<file path="config.mk">
export PLATFORM = ihp-sg13g2
export DESIGN_NAME = noc_local_interface
export DESIGN_NICKNAME = d
export VERILOG_FILES = /design/src/rtl/noc_local_interface.sv
export SDC_FILE = /design/constraint.sdc
export NUM_CORES = 1
export LEC_CHECK = 0
export CAP_MARGIN = 40
export CORE_AREA = 18 18 217 220
export DETAILED_ROUTE_END_ITERATION = 8
export DIE_AREA = 0 0 235 238
export DONT_BUFFER_PORTS = 1
export PLACE_DENSITY = 0.47
export SLEW_MARGIN = 40
export SYNTH_ARGS = -nofsm -noshare
export SYNTH_HDL_FRONTEND = slang
export SYNTH_SLANG_ARGS = --single-unit
</file>
<file path="constraint.sdc">
create_clock -name clk -period 1.2 [get_ports clk]
set_clock_uncertainty 0.2 [all_clocks]
set_input_delay 0.12 -clock clk [delete_from_list [all_inputs] [get_ports clk]]
set_output_delay 0.12 -clock clk [all_outputs]
set_load 0.01 [all_outputs]
</file>
<file path="src/rtl/noc_local_interface.sv">
// Local-core network interface: packs core requests into single-flit packets and injects them
// with credit flow control; buffers ejected flits for the core and returns one credit per pop.
module noc_local_interface #(
  parameter int XCOORD   = 1,
  parameter int YCOORD   = 1,
  parameter int TX_DEPTH = 4,
  parameter int RX_DEPTH = 4,
  parameter int CREDITS  = 4
) (
  input  logic        clk,
  input  logic        rst,
  input  logic        tx_valid_i,
  output logic        tx_ready_o,
  input  logic [3:0]  tx_dest_x_i,
  input  logic [3:0]  tx_dest_y_i,
  input  logic [7:0]  tx_payload_i,
  output logic [15:0] link_data_o,
  output logic        link_enable_o,
  input  logic        link_credit_i,
  input  logic [15:0] link_data_i,
  input  logic        link_enable_i,
  output logic        link_credit_o,
  output logic        rx_valid_o,
  input  logic        rx_ready_i,
  output logic [7:0]  rx_payload_o,
  output logic        rx_misroute_o,
  output logic        err_o
);

  localparam int TXA = $clog2(TX_DEPTH);
  localparam int RXA = $clog2(RX_DEPTH);
  localparam int CW  = $clog2(CREDITS + 1);

  logic [15:0]   tx_mem [TX_DEPTH];
  logic [TXA-1:0] tx_wr, tx_rd;
  logic [TXA:0]   tx_cnt;
  logic [CW-1:0]  credit_cnt;

  logic [15:0]   rx_mem [RX_DEPTH];
  logic [RXA-1:0] rx_wr, rx_rd;
  logic [RXA:0]   rx_cnt;

  logic tx_push, tx_send, rx_push, rx_pop, rx_full, rx_drop, misroute_hit, credit_ovf;

  // Ready is a function of the registered count only, so a full FIFO never takes a push.
  assign tx_ready_o = (tx_cnt != (TXA+1)'(TX_DEPTH));
  assign tx_push    = tx_valid_i && tx_ready_o;
  assign tx_send    = (tx_cnt != '0) && (credit_cnt != '0);
  assign credit_ovf = link_credit_i && !tx_send && (credit_cnt == CW'(CREDITS));

  assign rx_valid_o   = (rx_cnt != '0);
  assign rx_full      = (rx_cnt == (RXA+1)'(RX_DEPTH));
  assign rx_pop       = rx_valid_o && rx_ready_i;
  assign rx_push      = link_enable_i && (!rx_full || rx_pop);
  assign rx_drop      = link_enable_i && rx_full && !rx_pop;
  assign misroute_hit = link_enable_i &&
                        ((link_data_i[7:4] != 4'(XCOORD)) || (link_data_i[3:0] != 4'(YCOORD)));
  assign rx_payload_o = rx_valid_o ? rx_mem[rx_rd][15:8] : 8'h00;

  // Storage arrays carry no reset; validity is tracked entirely by the counts.
  always_ff @(posedge clk) begin
    if (tx_push) tx_mem[tx_wr] <= {tx_payload_i, tx_dest_x_i, tx_dest_y_i};
    if (rx_push) rx_mem[rx_wr] <= link_data_i;
  end

  always_ff @(posedge clk) begin
    if (rst) begin
      tx_wr         <= '0;
      tx_rd         <= '0;
      tx_cnt        <= '0;
      credit_cnt    <= CW'(CREDITS);
      link_data_o   <= '0;
      link_enable_o <= 1'b0;
      rx_wr         <= '0;
      rx_rd         <= '0;
      rx_cnt        <= '0;
      link_credit_o <= 1'b0;
      rx_misroute_o <= 1'b0;
      err_o         <= 1'b0;
    end else begin
      if (tx_push) tx_wr <= tx_wr + 1'b1;
      if (tx_send) begin
        tx_rd       <= tx_rd + 1'b1;
        link_data_o <= tx_mem[tx_rd];
      end
      link_enable_o <= tx_send;
      tx_cnt <= tx_cnt + (TXA+1)'(tx_push) - (TXA+1)'(tx_send);

      case ({tx_send, link_credit_i})
        2'b10:   credit_cnt <= credit_cnt - 1'b1;
        2'b01:   if (!credit_ovf) credit_cnt <= credit_cnt + 1'b1;
        default: credit_cnt <= credit_cnt;
      endcase

      if (rx_push) rx_wr <= rx_wr + 1'b1;
      if (rx_pop)  rx_rd <= rx_rd + 1'b1;
      rx_cnt <= rx_cnt + (RXA+1)'(rx_push) - (RXA+1)'(rx_pop);
      link_credit_o <= rx_pop;

      if (misroute_hit)          rx_misroute_o <= 1'b1;
      if (rx_drop || credit_ovf) err_o         <= 1'b1;
    end
  end

endmodule
</file>
== Yosys cells after proc, flatten, opt, wreduce, memory -nomap -nowiden ==
Memories as Yosys holds them, arrays and structs flattened. A register that Yosys moved wholly into a read port is not among the register bits.
Index checks and enable logic that the tools add are counted.

* Multiplexer cells: 9
* $add $sub $neg: 10
* Equality and inequality tests: 8
* Reduce and logical (&&, ||, !) cells: 20

{| class="wikitable"
|+ Operator list
! cell !! count
|-
| 1-bit logical AND || 9
|-
| 3-bit nonzero test || 3
|-
| 2-bit by 1-bit adder with 2-bit output, second input constant || 4
|-
| 8-bit two-way mux || 1
|-
| 4-bit by 1-bit != test with 1-bit output, second input constant || 2
|-
| 3-bit by 1-bit adder with 3-bit output || 2
|-
| 3-bit == test, second input constant || 2
|-
| 3-bit case mux with 2 select lines || 1
|-
| 3-bit by 1-bit subtractor with 3-bit output || 2
|-
| 1-bit two-way mux || 4
|-
| 2-bit two-way mux || 2
|-
| 3-bit by 1-bit adder with 3-bit output, second input constant || 1
|-
| 1-bit logical NOT || 3
|-
| 1-bit logical OR || 3
|-
| 3-bit two-way mux || 1
|-
| 3-bit != test, second input constant || 1
|-
| 3-bit by 1-bit subtractor with 3-bit output, second input constant || 1
|-
| 2-bit by 1-bit == test with 1-bit output, second input constant || 1
|-
| 2-bit == test, second input constant || 1
|-
| 2-bit != test, second input constant || 1
|-
| 2-bit AND reduction || 1
|-
| 2-bit nonzero test || 1
|}

* Output and inout bits: 30
* Memories kept: 2
* Bits in registers: 21
* Logic and storage cells: 60
* Memory bits (writable): 128

{| class="wikitable"
|+ Memories
! memory !! depth !! width !! rd ports !! clocked after memory_dff !! wr ports !! RTL line !! text
|-
| rx_mem || 4 || 16 || 1 || 1 || 1 || 39 || <nowiki>logic [15:0] rx_mem [RX_DEPTH];</nowiki>
|-
| tx_mem || 4 || 16 || 1 || 1 || 1 || 34 || <nowiki>logic [15:0] tx_mem [TX_DEPTH];</nowiki>
|}

== Longest topological paths before layout ==
Gate-level depths: netlist of run 1.

* Word-level depth: 7
* Mapped depth: 8

== Least setup slack after synthesis of run 1 ==
No wires, ideal clock.

* Kind: reg2reg
* Start: register tx_cnt[0]
* End: memory tx_mem[3][10]
* Data arrival time: 0.878 ns
* Stages on the path, launching flop included: 9
* Buffers on the path: 4
* Data required time: 0.878 ns
* Setup slack: 0.001 ns
* Cells stage by stage: dfrbpq_1 > buf_8 > nand2b_1 > o21ai_1 > buf_4 > nor3_2 > buf_8 > buf_16 > mux2_1

* Cells in the longest elaborated chain, start to end: 4

{| class="wikitable"
|+ Ends and longest elaborated chain
! element !! RTL line !! text
|-
| from (decl) || 36 || <nowiki>logic [TXA:0] tx_cnt;</nowiki>
|-
| from (signal assigned) || 87 || <nowiki>tx_cnt <= tx_cnt + (TXA+1)'(tx_push) - (TXA+1)'(tx_send);</nowiki>
|-
| 3-bit != test || 46 || <nowiki>assign tx_ready_o = (tx_cnt != (TXA+1)'(TX_DEPTH));</nowiki>
|-
| 1-bit logical AND || 47 || <nowiki>assign tx_push = tx_valid_i && tx_ready_o;</nowiki>
|-
| 1-bit two-way mux || 62 || <nowiki>if (tx_push) tx_mem[tx_wr] <= {tx_payload_i, tx_dest_x_i, tx_dest_y_i};</nowiki>
|-
| 1-bit two-way mux (not written as such) || 62 ||
|-
| to (decl) || 34 ||
|}

Every way passes these cells.

== Final worst setup path of run 1 ==
* Start: register rx_cnt[1]
* End: output port rx_payload_o[7]

* Cells in the longest elaborated chain, start to end: 2

{| class="wikitable"
|+ Ends and longest elaborated chain
! element !! RTL line !! text
|-
| from (decl) || 41 || <nowiki>logic [RXA:0] rx_cnt;</nowiki>
|-
| from (signal assigned) || 97 || <nowiki>rx_cnt <= rx_cnt + (RXA+1)'(rx_push) - (RXA+1)'(rx_pop);</nowiki>
|-
| 3-bit nonzero test || 51 || <nowiki>assign rx_valid_o = (rx_cnt != '0);</nowiki>
|-
| net rx_valid_o || 23 || <nowiki>output logic rx_valid_o,</nowiki>
|-
| 8-bit two-way mux || 58 || <nowiki>assign rx_payload_o = rx_valid_o ? rx_mem[rx_rd][15:8] : 8'h00;</nowiki>
|-
| to (decl) || 25 || <nowiki>output logic [7:0] rx_payload_o,</nowiki>
|}

The timed path passes the listed nets, and every way through them passes these cells.

==> results of run 1 <==
==> metrics by stage <==
stage | utilization | instance area (um^2) | setup TNS [ns] | cells | total power, W
final | 0.391 | 15600 | -1.72 | 751 | 0.0157
after global routing | 0.391 | 15600 | -6.39 | 751 | 0.0163
after CTS | 0.380 | 15100 | -5.62 | 732 | 0.0157
after detailed placement | 0.319 | 12700 | -2.00 | 629 | 0.00980
after global placement | 0.319 | 12700 | -2.03 | 629 | 0.00974
after floorplan | - | 12700 | 0 | 613 | 0.00938
==> Yosys cell counts (all sizes together) <==
cell type | instances | area (um^2)
nor3 | 9 | 125
nand2 | 37 | 269
mux2 | 98 | 1780
dfrbpq | 135 | 6610
a21o | 3 | 38.1
nand4 | 2 | 21.8
inv | 10 | 54.4
xor2 | 4 | 58.1
a21oi | 28 | 254
a22oi | 3 | 32.5
nand2b | 8 | 83.5
o21ai | 6 | 54.4
and2 | 10 | 90.7
nor2 | 22 | 171
and4 | 2 | 29.0
buf | 40 | 737
a221oi | 3 | 43.5
and3 | 1 | 12.7
nor2b | 7 | 67.1
nand3 | 8 | 72.6
xnor2 | 7 | 102
nor4 | 4 | 43.5
or2 | 3 | 29.0
mux4 | 24 | 914
tiehi | 1 | 7.26
or3 | 4 | 52.6
==> flip-flops by register name, indices dropped and copies added (netlist names), 2 cells and up, named ones only <==
name         count
credit_cnt       3
rx_wr            2
tx_wr            2
rx_mem          32
tx_cnt           3
tx_rd            2
link_data_o     16
rx_cnt           3
rx_rd            2
tx_mem          64
==> tightest hold or removal path, delay by kind of cell <==
kind	cells	cell delay (ns)
simple gates	2	0.11
compound gates	1	0.09
buf+inv	1	0.21
==> cell type report <==
cell class,count,area share
Sequential cell,135,0.426
Multi-Input combinational cell,293,0.292
Timing Repair Buffer,122,0.117
Clock buffer,49,0.0967
Tie cell,135,0.0630
Inverter,10,0.00350
Clock inverter,7,0.00245
==> metal layers <==
layer / vias to the layer above / global-route usage / wire, um
Metal5: - / 0 / 19
Metal4: 4 / 0 / 191
Metal3: 37 / 0.0821 / 9140
Metal2: 1799 / 0.127 / 12000
Metal1: 2236 / - / -
==> power groups by stage <==
stage	sequential (W)	clock, W	combinational (W)
floorplan	0.00789	0	0.00149
global placement	0.00806	0	0.00167
detailed placement	0.00809	0	0.00171
CTS	0.00805	0.00575	0.00193
global route	0.00814	0.00598	0.00222
finish	0.00804	0.00564	0.00203
==> what timing repair did <==
item | in CTS | in global routing
resized for setup | 49 | 49
hold buffers | 30 | 1
setup buffers | 17 | 10
hold endpoints to repair | 135 | 1
endpoints found under the setup margin | 84 | 130
pin swaps | 18 | 21
cloned | 0 | 0
==> final timing paths <==
check	to	slack, ns	startpoint
hold / removal	rx_cnt[2]	-0.008	rx_ready_i
hold reg to reg	tx_mem[0][2]	0.11	tx_mem[0][2]
setup reg to reg	tx_mem[3][4]	-0.02	tx_cnt[0]
setup / recovery	rx_payload_o[7]	-0.17	rx_cnt[1]
==> kinds of logic after synthesis <==
logic type / count (synthesis)
AO/OA/AOI/OAI: 43
XOR/XNOR: 11
buffers and inverters: 50
flip-flops: 135
multiplexers: 122
other: 1
AND/OR/NAND/NOR: 117
==> results_dict.tcl, run 1 <==
set metrics [dict create \
    cap_violations 0 \
    synthXorXnorAreaFrac 0.0136 \
    drt_iter0_drc 136 \
    syn_avg_cell_area_um2 24.5 \
    start_util 0.295 \
    slew-limit-headroom 0.890 \
    synthSimpleGateAreaFrac 0.0908 \
    grt_pass1_vias 4562 \
    violations "hold timing, fanout limit, setup timing" \
    p_leak_nw 1640 \
    route.detailed.drc 0 \
    synth-compound-area-share 0.0360 \
    p_seq_frac 0.512 \
    synth_mux_area_frac 0.229 \
    nWellTaps 0 \
    antenna_found_initial 0 \
    vias 4076 \
    num_antenna_cells 0 \
    ys_ff_latch 135 \
    grt_max_degree 39 \
    setup.worst_path.end_class "output pin" \
    peakVddDrop_mv 14.8 \
    required_ns 0.88 \
    clk_latency_ns 0.37 \
    ctsHtreeMaxLevel 5 \
    setup-violations-final 42 \
    synthDistinctLibCells 36 \
    critPathBufInv 2 \
    outcome "finished, violations left" \
    clockBufferDepth 3 \
    hold_class "in -> reg" \
    p_int_w 0.0128 \
    clock.fmax_mhz 732 \
    fin_crit_ns 1.37 \
    port_buffers 0 \
    worst_slack_ns -0.165 \
    cpPeakStageDelay_ns 0.21 \
    first_pass_iters 4 \
    regArea_um2 6620 \
    r2r.worst_path.cells 7 \
    powerDensity_nw_per_um2 1010 \
    wire_per_inst_um 28.4 \
    cts_tree "done" \
    fin_nets 784 \
    core_um2 39800 \
    multi_input_area_um2 4540 \
    netlist_instances 479 \
    layout-drive-gt1-share 0.226 \
    cp.arrival_ns 1.05 \
    slowest_stage "or3_2" \
    cp_cell_sequence "buf_2, or3_2, buf_8, and2_2" \
    ios 68 \
    cp.depth 4 \
    p_clk_frac 0.359 \
    clk_pin_slew_ns 0.03 \
    path_max_fanout 8 \
    fin_crit_sh 1.14 \
    cts_buffers 49 \
    cts_root_buffer "buf_8" \
    synth_comb_area_leader "multiplexers" \
    pre_cts_ws_ns -0.107 \
    gp_congestion 0.461 \
    dieArea_um2 55900 \
    layout_common_cells "tiehi (135), dfrbpq_1 (129), mux2_1 (98)" \
    yosysWarningCount 1 \
    dp_hpwl_um 14800 \
    crit_type "reg -> out" \
    drt_wl_total_um 21400 \
    ant_nets 0 \
    hold_depth 4 \
    die_x_um 235 \
    rsz0062_at_grt "true" \
    hold_viol 1 \
    placementRows 53 \
    tightest_slew_ns 0.276 \
    switching_power_w 0.00286 \
    syn_area_um2 11800 \
    grt_usage 0.0512 \
    fill_cells 2415 \
    hold_slack_ns -0.00823 \
    switching_share 0.182 \
    area_delta_synth_final_pct 32.4 \
    clock-sinks 135 \
    slew_violations 0 \
    pwr-share-comb 0.129 \
    drv_fanout 1 \
    start_kind "flop" \
    vias_per_cell 5.43 \
    final_common_cell "tiehi" \
    grt_pass1_wl_um 32900 \
    yosysSeqAreaShare 0.563 \
    gr-total-overflow 0 \
    die_h_um 238 \
    critical_path.top_delay_family "simple AND/OR/NAND/NOR gates" \
]
Note: power is estimated with default switching activity, not from simulation.
==> run 2, diff against run 1 <==
Settings changed: CTS_BUF_LIST set to sg13g2_buf_4, RECOVER_POWER set to 50.
==> results_dict.tcl, run 2 (synthesis results as in run 1) <==
set metrics [dict create \
    largest_reg_flops 64 \
    metal4_length_um 83 \
    cp_cell_sequence "buf_8, or3_2, buf_8, and2_2" \
    die_h_um 238 \
    pre_cts_ws_ns -0.107 \
    setup-violations-final 59 \
    slew-limit-headroom 0.913 \
    critical_path.top_delay_family "simple AND/OR/NAND/NOR gates" \
    fin_crit_sh 1.14 \
    r2r_start "rx_cnt[2]" \
    multi_input_area_um2 4560 \
    clk_latency_ns 0.39 \
    hold_class "in -> reg" \
    grt_usage 0.0510 \
    worst_slack_ns -0.170 \
    wire_per_inst_um 28.7 \
    slowest_stage "or3_2" \
    dp_hpwl_um 14800 \
    regArea_um2 6620 \
    grt_pass1_vias 4574 \
    route.detailed.drc 0 \
    core_um2 39800 \
    port_buffers 0 \
    grt_pass1_wl_um 32800 \
    area_delta_synth_final_pct 25.5 \
    violations "fanout limit, setup timing" \
    wl_metal3_um 9270 \
    ant_nets 0 \
    fin_util 0.371 \
    placementRows 53 \
    cts_tree "done" \
    gr-total-overflow 0 \
    gp_congestion 0.461 \
    final_common_cell "tiehi" \
    critPathBufInv 2 \
    drt_wl_total_um 21500 \
    crit_start "rx_cnt[2]" \
    die_x_um 235 \
    drt_iter0_drc 142 \
    clock-sinks 135 \
    outcome "finished, violations left" \
    rsz0062_at_grt "true" \
    vias 4072 \
    required_ns 0.88 \
    grt_max_degree 39 \
    start_util 0.295 \
    nWellTaps 0 \
    slew_violations 0 \
    fin_nets 784 \
    largestRegisters "tx_mem (64), rx_mem (32), link_data_o (16)" \
    cap_violations 0 \
    drv_fanout 1 \
    cp.arrival_ns 1.05 \
    p_leak_nw 1650 \
    clock.fmax_mhz 730 \
    fill_cells 2484 \
    fin_crit_ns 1.37 \
    layout_common_cells "tiehi (135), dfrbpq_1 (130), mux2_1 (98)" \
    metal2_length_um 12200 \
    ios 68 \
    num_antenna_cells 0 \
    hold_slack_ns 0.0878 \
    start_kind "flop" \
    dieArea_um2 55900 \
    path_max_fanout 8 \
    top_register "tx_mem" \
    first_pass_iters 4 \
    peakVddDrop_mv 8.72 \
    clockBufferDepth 3 \
    ctsHtreeMaxLevel 5 \
    clk_pin_slew_ns 0.04 \
    totalPowerFinal_w 0.0128 \
    cts_buffers 49 \
    tightest_slew_ns 0.219 \
    layout-drive-gt1-share 0.237 \
    cts_root_buffer "buf_4" \
    antenna_found_initial 0 \
    cpPeakStageDelay_ns 0.20 \
    powerDensity_nw_per_um2 867 \
    crit_type "reg -> out" \
    highest_layer "Metal4" \
    path_common_cell "buf_8" \
    hold_viol 0 \
    hp-start "link_data_i[13]" \
    vias_per_cell 5.42 \
    setup.worst_path.end_class "output pin" \
]
==> run 2: area by class of cell <==
class,count,area share
tie,135,0.0664
clock inverter,7,0.00258
sequential,135,0.449
timing repair buffer,122,0.121
multi-input combinational,293,0.309
inverter,10,0.00369
clock buffer,49,0.0482
==> run 2: worst register-to-register path, stage by stage, from the launching register on <==
cell and delay [ns]:
dfrbpq_2 0.19, buf_8 0.07, or3_2 0.20, buf_2 0.09
buf_1 0.07, buf_2 0.08, nand2_2 0.04, xor2_1 0.12
nor2_1 0.05
==> run 2: per-layer routing <==
metal	GRT usage	vias to the layer above
Metal5	0	-
Metal4	0	0
Metal3	0.0824	22
Metal2	0.126	1824
Metal1	-	2226
==> run 2: what timing repair did <==
| item | in CTS | in global routing |
|---|---|---|
| endpoints found under the setup margin | 90 | 139 |
| setup buffers | 16 | 12 |
| pin swaps | 8 | 29 |
| gates cloned | 0 | 0 |
| gates resized for setup | 41 | 62 |
| hold endpoints to repair | 135 | 0 |
| hold buffers | 30 | 0 |
==> run 2: metrics by stage <==
stage / instances / setup TNS, ns / instance area (um^2)
global route: 751 / -9.33 / 14800
CTS: 731 / -3.68 / 14300
finish: 751 / -2.05 / 14800
floorplan: 613 / 0 / 12700
global placement: 629 / -2.03 / 12700
detailed placement: 629 / -2.00 / 12700
==> run 2: path summary, 6_finish.rpt <==
path,end,slack (ns),cells after the start
setup / recovery,rx_payload_o[7],-0.17,4
hold / removal,rx_mem[2][13],0.09,2
setup reg to reg,rx_rd[0],-0.04,8
hold reg to reg,tx_mem[0][2],0.12,1
==> run 2: power by group <==
group | switching (W) | internal [W] | total, W
clock network | 0.00124 | 0.00151 | 0.00274
registers | 0.000440 | 0.00757 | 0.00801
logic | 0.000750 | 0.00128 | 0.00203
==> run 3, diff against run 2 <==
Settings changed: PLACE_DENSITY 0.47 to 0.46.
Clock period 1.2 ns to 1.5 ns, I/O delays scaled along.
==> results_dict.tcl, run 3 (synthesis results as in run 1) <==
set metrics [dict create \
    violations "fanout limit" \
    fill_cells 2502 \
    dieArea_um2 55900 \
    vias_per_cell 5.59 \
    fin_crit_ns 1.40 \
    hold_viol 0 \
    start_util 0.295 \
    slew-limit-headroom 0.887 \
    crit_type "in -> reg" \
    die_x_um 235 \
    cts_tree "done" \
    p_leak_nw 1700 \
    final_common_cell "tiehi" \
    grt_pass1_wl_um 31000 \
    path_max_fanout 8 \
    instances_no_fill 707 \
    hold_class "in -> reg" \
    layout_common_cells "tiehi (135), dfrbpq_1 (133), mux2_1 (98)" \
    wire_per_inst_um 29.1 \
    rrSetupSlack_ns 0.1 \
    nWellTaps 0 \
    grt_pass1_vias 4288 \
    die_h_um 238 \
    drt_wl_total_um 20500 \
    ios 68 \
    gr-total-overflow 0 \
    first_pass_iters 4 \
    grt_max_degree 39 \
    core_um2 39800 \
    peakVddDrop_mv 6.35 \
    final_area_um2 13700 \
    largest_reg_flops 64 \
    clk_pin_slew_ns 0.04 \
    powerDensity_nw_per_um2 724 \
    slew_violations 0 \
    setup-violations-final 0 \
    place_area_um2 12300 \
    clock.fmax_mhz 714 \
    antenna_found_initial 0 \
    tightest_slew_ns 0.282 \
    tns_ns 0 \
    clockBufferDepth 3 \
    area_delta_synth_final_pct 17.0 \
    fin_crit_sh 0.934 \
    port_buffers 0 \
    cp.arrival_ns 1.47 \
    drt_iter0_drc 129 \
    dp_hpwl_um 14400 \
    vias 3951 \
    metal2_length_um 11200 \
    required_ns 1.57 \
    wl_metal3_um 9330 \
    num_antenna_cells 0 \
    outcome "finished, violations left" \
    cts_root_buffer "buf_4" \
    cts_buffers 49 \
    clk_latency_ns 0.39 \
    route.detailed.drc 0 \
    ant_nets 0 \
    clock-sinks 135 \
    rsz0062_at_grt "false" \
    cap_violations 0 \
    gp_congestion 0.459 \
    ctsHtreeMaxLevel 5 \
    placementRows 53 \
    grt_usage 0.0487 \
    totalPowerFinal_w 0.00996 \
    drv_fanout 1 \
    layout-drive-gt1-share 0.117 \
    start_kind "input pin" \
    fin_nets 740 \
    dp.cells 607 \
    metal4_length_um 27 \
    top_register "tx_mem" \
    largestRegisters "tx_mem (64), rx_mem (32), link_data_o (16)" \
    setup.worst_path.end_class "flop" \
]
==> run 3: path summary, 6_finish.rpt <==
check                  from       endpoint  cells after the start
min          tx_dest_y_i[1]   tx_mem[3][1]                      2
min reg2reg   rx_mem[2][14]  rx_mem[2][14]                      1
max reg2reg       tx_cnt[2]   tx_mem[0][4]                      6
max              rx_ready_i  rx_mem[0][10]                      7
==> run 3: worst max-delay path, stage by stage <==
cell and delay [ns]:
dlygate4sd3_1 0.37, buf_1 0.17, nand2b_1 0.14, o21ai_1 0.12
nor3_1 0.13, buf_2 0.19, mux2_1 0.19
==> run 3: per-layer routing <==
metal   share of wire  up-vias  track usage
Metal3           0.45       12       0.0819
Metal2           0.54     1794        0.116
Metal4         0.0013        0            0
Metal1              -     2145            -
Metal5              0        -            0
==> run 3: repair_timing <==
action                     in CTS  in global routing
pin swaps                       1                  6
hold endpoints to repair      135                  0
setup buffers                   1                  4
gates cloned                    0                  0
hold buffers                   31                  0
gates resized for setup         6                  8
setup endpoints to repair       8                 50
==> run 3: layout make-up <==
class | instances | area (um^2) | share of cell area
Clock inverter | 7 | 38.1 | 0.00277
Sequential cell | 135 | 6620 | 0.481
Clock buffer | 49 | 711 | 0.0517
Timing Repair Buffer | 78 | 1030 | 0.0747
Tie cell | 135 | 980 | 0.0713
Multi-Input combinational cell | 293 | 4320 | 0.314
Inverter | 10 | 54.4 | 0.00396
==> run 3: where the power goes <==
group          total (W)  internal [W]  switching (W)
logic            0.00138      0.000872       0.000509
registers        0.00641       0.00606       0.000349
clock network    0.00217       0.00120       0.000966
total            0.00996       0.00813        0.00182
==> run 3: stage by stage <==
stage | utilization | hold slack, ns | setup slack (ns)
after floorplan | - | 0.0791 | 0.301
after global placement | 0.310 | 0.0271 | 0.0789
after detailed placement | 0.310 | 0.0278 | 0.0615
after CTS | 0.342 | 0.0820 | 0.00494
after global routing | 0.345 | 0.0755 | 0.00193
final | 0.345 | 0.110 | 0.0989
